`src/rtl/ex_ctrl_pkg.sv`:
```
// Shared types and defaults for the Execute-stage hazard controller:
// FSM state encoding, forwarding-mux encodings and pipeline slot records.
package ex_ctrl_pkg;

    // Default datapath / branch-target width.
    localparam int XLEN_DEF  = 64;
    // Default performance-counter width.
    localparam int CNT_W_DEF = 32;

    // Last action taken by the controller. Recorded only; never gates detection.
    typedef enum logic [1:0] {
        RUN   = 2'd0,
        STALL = 2'd1,
        FLUSH = 2'd2
    } ctrl_state_e;

    // Operand source select for the instruction currently in EX.
    //   FWD_RF  : value read from the register file in ID
    //   FWD_WB  : value produced by the instruction now in MEM/WB
    //   FWD_MEM : value produced by the instruction now in EX/MEM
    typedef enum logic [1:0] {
        FWD_RF  = 2'b00,
        FWD_WB  = 2'b01,
        FWD_MEM = 2'b10
    } fwd_sel_e;

    // Destination-tracking record for the instruction in EX.
    typedef struct packed {
        logic       v;
        logic [4:0] rd;
        logic       mem_read;
        logic       reg_write;
        logic       is_branch;
    } ex_slot_t;

    // Destination-tracking record for the instruction in MEM.
    typedef struct packed {
        logic       v;
        logic [4:0] rd;
        logic       reg_write;
    } mem_slot_t;

    // True when a live producer writing rd matches a source index.
    // x0 is hard-wired to zero, so it never matches.
    function automatic logic rd_hit(input logic       live,
                                    input logic [4:0] rd,
                                    input logic [4:0] src);
        return live && (rd != 5'd0) && (rd == src);
    endfunction

endpackage

```
`src/rtl/ex_forward_sel.sv`:
```
// Operand forwarding comparator for one source register. The producer in
// EX (youngest) takes priority over the producer in MEM. Purely
// combinational; the caller registers the result when ID is accepted.
module ex_forward_sel
    import ex_ctrl_pkg::*;
(
    input  logic       op_used,
    input  logic [4:0] src,
    input  logic       ex_v,
    input  logic       ex_reg_write,
    input  logic [4:0] ex_rd,
    input  logic       mem_v,
    input  logic       mem_reg_write,
    input  logic [4:0] mem_rd,
    output logic [1:0] sel
);

    logic ex_match;
    logic mem_match;

    assign ex_match  = rd_hit(ex_v && ex_reg_write, ex_rd, src);
    assign mem_match = rd_hit(mem_v && mem_reg_write, mem_rd, src);

    // Priority select: youngest producer wins, unused operands read the RF.
    always_comb begin
        sel = FWD_RF;
        if (op_used) begin
            if (ex_match) begin
                sel = FWD_MEM;
            end else if (mem_match) begin
                sel = FWD_WB;
            end
        end
    end

endmodule

```
`src/rtl/ex_hazard_controller.sv`:
```
// Execute-stage hazard controller. Tracks the instructions in EX and MEM,
// detects load-use hazards and taken branches, drives PC / IF/ID / ID/EX
// control, selects operand forwarding for the next instruction in EX, and
// counts stall and flush events with saturating counters.
//
// Priority: a taken branch squashes the younger instruction in ID anyway,
// so it overrides a simultaneous load-use stall, which is then neither
// applied nor counted.
module ex_hazard_controller
    import ex_ctrl_pkg::*;
#(
    parameter int XLEN  = XLEN_DEF,
    parameter int CNT_W = CNT_W_DEF
) (
    input  logic             clk,
    input  logic             reset,
    input  logic             id_valid,
    input  logic [4:0]       id_rs1,
    input  logic [4:0]       id_rs2,
    input  logic [4:0]       id_rd,
    input  logic             id_uses_rs2,
    input  logic             id_mem_read,
    input  logic             id_reg_write,
    input  logic             id_is_branch,
    input  logic             ex_zero,
    input  logic [XLEN-1:0]  ex_target,
    output logic             pc_write,
    output logic             ifid_write,
    output logic             ifid_flush,
    output logic             idex_bubble,
    output logic             pc_sel,
    output logic [XLEN-1:0]  pc_target,
    output logic [1:0]       fwd_a,
    output logic [1:0]       fwd_b,
    output logic [CNT_W-1:0] stall_cnt,
    output logic [CNT_W-1:0] flush_cnt
);

    ex_slot_t    ex_q;
    mem_slot_t   mem_q;
    ctrl_state_e state;

    logic       load_use;
    logic       branch_taken;
    logic       stall;
    logic       accept;
    logic [1:0] sel_a;
    logic [1:0] sel_b;

    // Hazard detection against the instruction currently in EX.
    always_comb begin
        load_use     = id_valid
                       && (rd_hit(ex_q.v && ex_q.mem_read, ex_q.rd, id_rs1)
                           || (id_uses_rs2
                               && rd_hit(ex_q.v && ex_q.mem_read, ex_q.rd, id_rs2)));
        branch_taken = ex_q.v && ex_q.is_branch && ex_zero;
        stall        = load_use && !branch_taken;
    end

    // ID moves into EX only when something valid is there and no bubble is forced.
    assign accept = id_valid && !branch_taken && !load_use;

    // Same-cycle pipeline control; branch redirect outranks the load-use stall.
    always_comb begin
        pc_write    = 1'b1;
        ifid_write  = 1'b1;
        ifid_flush  = 1'b0;
        idex_bubble = 1'b0;
        pc_sel      = 1'b0;
        pc_target   = '0;
        if (branch_taken) begin
            ifid_flush  = 1'b1;
            idex_bubble = 1'b1;
            pc_sel      = 1'b1;
            pc_target   = ex_target;
        end else if (load_use) begin
            pc_write    = 1'b0;
            ifid_write  = 1'b0;
            idex_bubble = 1'b1;
        end
    end

    // Operand comparators for the instruction waiting in ID.
    ex_forward_sel u_fwd_rs1 (
        .op_used       (1'b1),
        .src           (id_rs1),
        .ex_v          (ex_q.v),
        .ex_reg_write  (ex_q.reg_write),
        .ex_rd         (ex_q.rd),
        .mem_v         (mem_q.v),
        .mem_reg_write (mem_q.reg_write),
        .mem_rd        (mem_q.rd),
        .sel           (sel_a)
    );

    ex_forward_sel u_fwd_rs2 (
        .op_used       (id_uses_rs2),
        .src           (id_rs2),
        .ex_v          (ex_q.v),
        .ex_reg_write  (ex_q.reg_write),
        .ex_rd         (ex_q.rd),
        .mem_v         (mem_q.v),
        .mem_reg_write (mem_q.reg_write),
        .mem_rd        (mem_q.rd),
        .sel           (sel_b)
    );

    // Advance the EX and MEM tracking slots; a rejected ID becomes a bubble in EX.
    always_ff @(posedge clk) begin
        if (reset) begin
            ex_q  <= '0;
            mem_q <= '0;
        end else begin
            mem_q.v         <= ex_q.v;
            mem_q.rd        <= ex_q.rd;
            mem_q.reg_write <= ex_q.reg_write;
            if (accept) begin
                ex_q.v         <= 1'b1;
                ex_q.rd        <= id_rd;
                ex_q.mem_read  <= id_mem_read;
                ex_q.reg_write <= id_reg_write;
                ex_q.is_branch <= id_is_branch;
            end else begin
                ex_q <= '0;
            end
        end
    end

    // Forwarding selects travel with the instruction into EX; bubbles read the RF.
    always_ff @(posedge clk) begin
        if (reset) begin
            fwd_a <= FWD_RF;
            fwd_b <= FWD_RF;
        end else if (accept) begin
            fwd_a <= sel_a;
            fwd_b <= sel_b;
        end else begin
            fwd_a <= FWD_RF;
            fwd_b <= FWD_RF;
        end
    end

    // Saturating event counters: applied stalls and taken branches.
    always_ff @(posedge clk) begin
        if (reset) begin
            stall_cnt <= '0;
            flush_cnt <= '0;
        end else begin
            if (stall && (stall_cnt != '1)) begin
                stall_cnt <= stall_cnt + CNT_W'(1);
            end
            if (branch_taken && (flush_cnt != '1)) begin
                flush_cnt <= flush_cnt + CNT_W'(1);
            end
        end
    end

    // Record of the last action taken: FLUSH > STALL > RUN.
    always_ff @(posedge clk) begin
        if (reset) begin
            state <= RUN;
        end else if (branch_taken) begin
            state <= FLUSH;
        end else if (load_use) begin
            state <= STALL;
        end else begin
            state <= RUN;
        end
    end

    // Any stall or flush leaves a bubble behind it, so EX must be empty then.
    always_ff @(posedge clk) begin
        if (!reset) begin
            assert (state == RUN || !ex_q.v);
        end
    end

endmodule

```
`config.mk`:
```
export PLATFORM = asap7
export DESIGN_NAME = ex_hazard_controller
export DESIGN_NICKNAME = d
export VERILOG_FILES = /design/src/rtl/ex_ctrl_pkg.sv /design/src/rtl/ex_forward_sel.sv /design/src/rtl/ex_hazard_controller.sv
export SDC_FILE = /design/constraint.sdc
export NUM_CORES = 1
export LEC_CHECK = 0
export ABC_AREA = 1
export ABC_CLOCK_PERIOD_IN_PS = 910
export BUFFER_PORTS_ARGS = -buffer_cell BUFx3_ASAP7_75t_R
export CAP_MARGIN = 20
export CELL_PAD_IN_SITES_DETAIL_PLACEMENT = 1
export CELL_PAD_IN_SITES_GLOBAL_PLACEMENT = 1
export CORE_UTILIZATION = 42
export CORNER = TC
export CTS_CLUSTER_SIZE = 20
export DETAILED_ROUTE_END_ITERATION = 8
export GPL_ROUTABILITY_DRIVEN = 0
export PLACE_DENSITY = 0.95
export SYNTH_ARGS = -nofsm -noshare
export SYNTH_HDL_FRONTEND = slang
export SYNTH_SLANG_ARGS = --single-unit
```
`constraint.sdc`:
```
# times in ps, capacitances in fF
create_clock -name clk -period 910 [get_ports clk]
set_input_delay 136.5 -clock clk [delete_from_list [all_inputs] [get_ports clk]]
set_output_delay 136.5 -clock clk [all_outputs]
set_load 3 [all_outputs]
```
==> results.py <==
metrics = {
    "routing": {
        "routedWlPerCell_um": 2.05,
        "antenna_left": 0,
        "via_per_inst": 6.38,
        "drt_iter0_markers": 120,
        "firstDrtPassIters": 2,
        "wl_m2_um": 729,
        "m3WireLength_um": 999,
        "topRoutingLayerUsed": "M5",
        "vias": 6347,
        "routed-wl-m4_um": 140,
        "drc": 0,
        "wl_mm": 2.04,
    },
    "worst_hold_path": {
        "hold_end": "flush_cnt[31]",
        "min_from": "flush_cnt[31]",
        "hp-class": "reg2reg",
        "holdPathStages": 1,
    },
    "setup_path": {
        "required_ps": 774,
        "worstPathArrival_ps": 412,
        "reg2regPathDepth": 9,
        "critPathLaunchType": "input pin",
        "cp_max_fo": 21,
        "rr_endpoint": "stall_cnt[16]",
        "timing.rr.start": "stall_cnt[0]",
        "critical_path_class": "in2out",
        "rrSetupSlack_ps": 442,
        "cp-end-kind": "output port",
    },
    "timing": {
        "max_freq_mhz": 1820,
        "fin_crit_ps": 548,
        "slew_viol_final": 0,
        "rsz0062_at_grt": "no",
        "tns_ps": 0,
        "hold_viol": 0,
        "relSlewSlack": 0.244,
        "period_share": 0.602,
        "tightest_slew_ps": 242,
        "finalSetupViolations": 0,
        "finClkSkew_ps": 4.84,
    },
    "place": {
        "io_buffer_count": 223,
        "dp_hpwl_mm": 1.68,
        "place_area_sq_um": 103,
    },
    "floorplanning": {
        "io_pins": 224,
        "core_sq_um": 192,
        "die_width_um": 16.0,
        "rows": 51,
        "die_area_sq_um": 256,
        "die_y_um": 16.0,
        "initial_core_util": 0.429,
    },
    "final_layout": {
        "diodes": 0,
        "drive_above_1_share": 0.477,
        "fin_util": 0.546,
        "nets": 975,
        "stdcell_area_sq_um": 105,
        "area_growth_pct": 27.2,
    },
    "cts": {
        "postCtsHoldBufs": 0,
        "cts_tree": "done",
        "post-cts-setup-buffers": 0,
        "post_cts_resized": 0,
        "clk_pin_slew_worst_paths_ps": 24,
        "clock_latency_ps": 67,
        "cts_root_buf": "BUFx4",
        "clock-sinks": 84,
        "clk_path_buf_depth": 2,
        "ctsHtreeMaxLevel": 3,
        "cts_inserted_buffers": 9,
    },
    "yosys": {
        "yosysTopAreaCell": "DFFHQNx1",
        "ys_seq_area_frac": 0.298,
        "syn_area_sq_um": 82.3,
        "async_reset_ff_frac": 0,
        "synth_common_cells": "AND2x2, DFFHQNx1, INVx1",
        "yosysMostFrequentCell": "AND2x2",
        "synth_cell_types": 30,
        "synth.top_cells.by_area": "DFFHQNx1, AND2x2, AOI21x1",
        "synth_ff_type": "DFFHQNx1",
        "synth_top_area_frac": 0.298,
        "netlist_instances": 680,
        "yosys_warnings": 1,
        "syn_avg_cell_area_sq_um": 0.121,
        "syn_nets": 767,
        "ys_ff_latch": 84,
    },
    "power": {
        "ir_worst_vdd_v": 0.000786,
        "power_density_nw_per_um2": 2010,
        "total_power_uw": 210,
        "p_leak_uw": 0.111,
    },
    "outcome": {
        "status": "finished clean",
    },
    "flow_run": {
        "drv_cap": 0,
    },
    "grt": {
        "grt_pass1_wl_mm": 3.27,
        "grt_pass1_vias": 6492,
        "grt-ovfl-total": 0,
        "track_usage": 0.0982,
        "grt_max_degree": 71,
    },
}
[cell type report]
class,instances,area (sq um)
clock inverter,1,0.102
clock buffer,15,1.94
sequential,84,24.5
tap,102,2.97
timing repair buffer,226,19.8
multi-input combinational,482,51.6
inverter,85,3.86
fill,1439,87.1
[layer usage]
layer,up-vias,global-route usage
M3,342,0.203
M2,3277,0.194
M6,0,0
M1,2544,-
M5,0,0.0441
M4,184,0.0364
M7,-,0
[worst max-delay path by stage]
stage	start	to	slack, ps	cells past startpoint
5_1_grt	ex_q[7]	ifid_write	350	7
3_5_place_dp	id_rs1[4]	ifid_write	362	8
3_3_place_gp	id_rs1[4]	ifid_write	368	8
4_1_cts	id_rs1[4]	ifid_write	362	8
2_1_floorplan	id_rs1[4]	pc_write	417	8
6_report	id_rs1[4]	ifid_write	362	8
[worst max-delay path: stages]
cell and delay [ps]:
BUFx3 16, XNOR2x2 29, NOR2x1 14, NAND3x1 23
OAI21x1 22, NAND3x1 61, BUFx3 64, BUFx3 36
[kinds of logic (layout without fill, tap and decap cells)]
group	after synthesis	after routing	share of synthesized area
DFF	84	84	0.298
AOI/OAI and AO/OA	121	121	0.167
and+or+nand+nor	314	314	0.368
buffers and inverters	114	327	0.0756
xor gates and xnor gates	47	47	0.0916
[per-stage QoR]
step	setup slack (ps)	cells	hold WS (ps)
6_report	362	995	53.9
5_1_grt	350	995	56.2
4_1_cts	362	995	54.3
3_5_place_dp	362	979	54.4
3_3_place_gp	368	979	52.6
2_1_floorplan	417	680	51.5
[where the power goes]
| part | internal [uW] | switching, uW | total, uW |
|---|---|---|---|
| combinational | 13.0 | 8.84 | 21.9 |
| clock | 40.1 | 38.1 | 78.1 |
| sequential | 109 | 0.895 | 110 |
| total | 162 | 47.8 | 210 |
[cells in the final DEF, fill, tap and decap left out, types with 2 or more instances in the layout]
| master | instances |
|---|---|
| BUFx4 | 9 |
| OR4x1 | 5 |
| AOI21x1 | 54 |
| XOR2x2 | 39 |
| AOI211x1 | 4 |
| NOR2x2 | 11 |
| INVx2 | 8 |
| AND2x2 | 94 |
| OA21x2 | 9 |
| INVx1 | 76 |
| AND2x4 | 3 |
| DFFHQNx1 | 84 |
| NAND3x1 | 8 |
| OAI21x1 | 39 |
| AO21x1 | 15 |
| NOR3x1 | 5 |
| NOR2x1 | 68 |
| XNOR2x2 | 8 |
| BUFx2 | 2 |
| AND4x1 | 10 |
| NAND2x1 | 69 |
| NAND2x2 | 7 |
| AND3x1 | 26 |
| BUFx3 | 226 |
| BUFx4f | 2 |
| OR3x1 | 4 |
[flip-flops by register name, indices dropped and copies added (netlist names)]
signal	flops
stall_cnt	32
flush_cnt	32
fwd_b	2
mem_q	7
ex_q	9
fwd_a	2
Note: power is estimated with default switching activity, not from simulation.
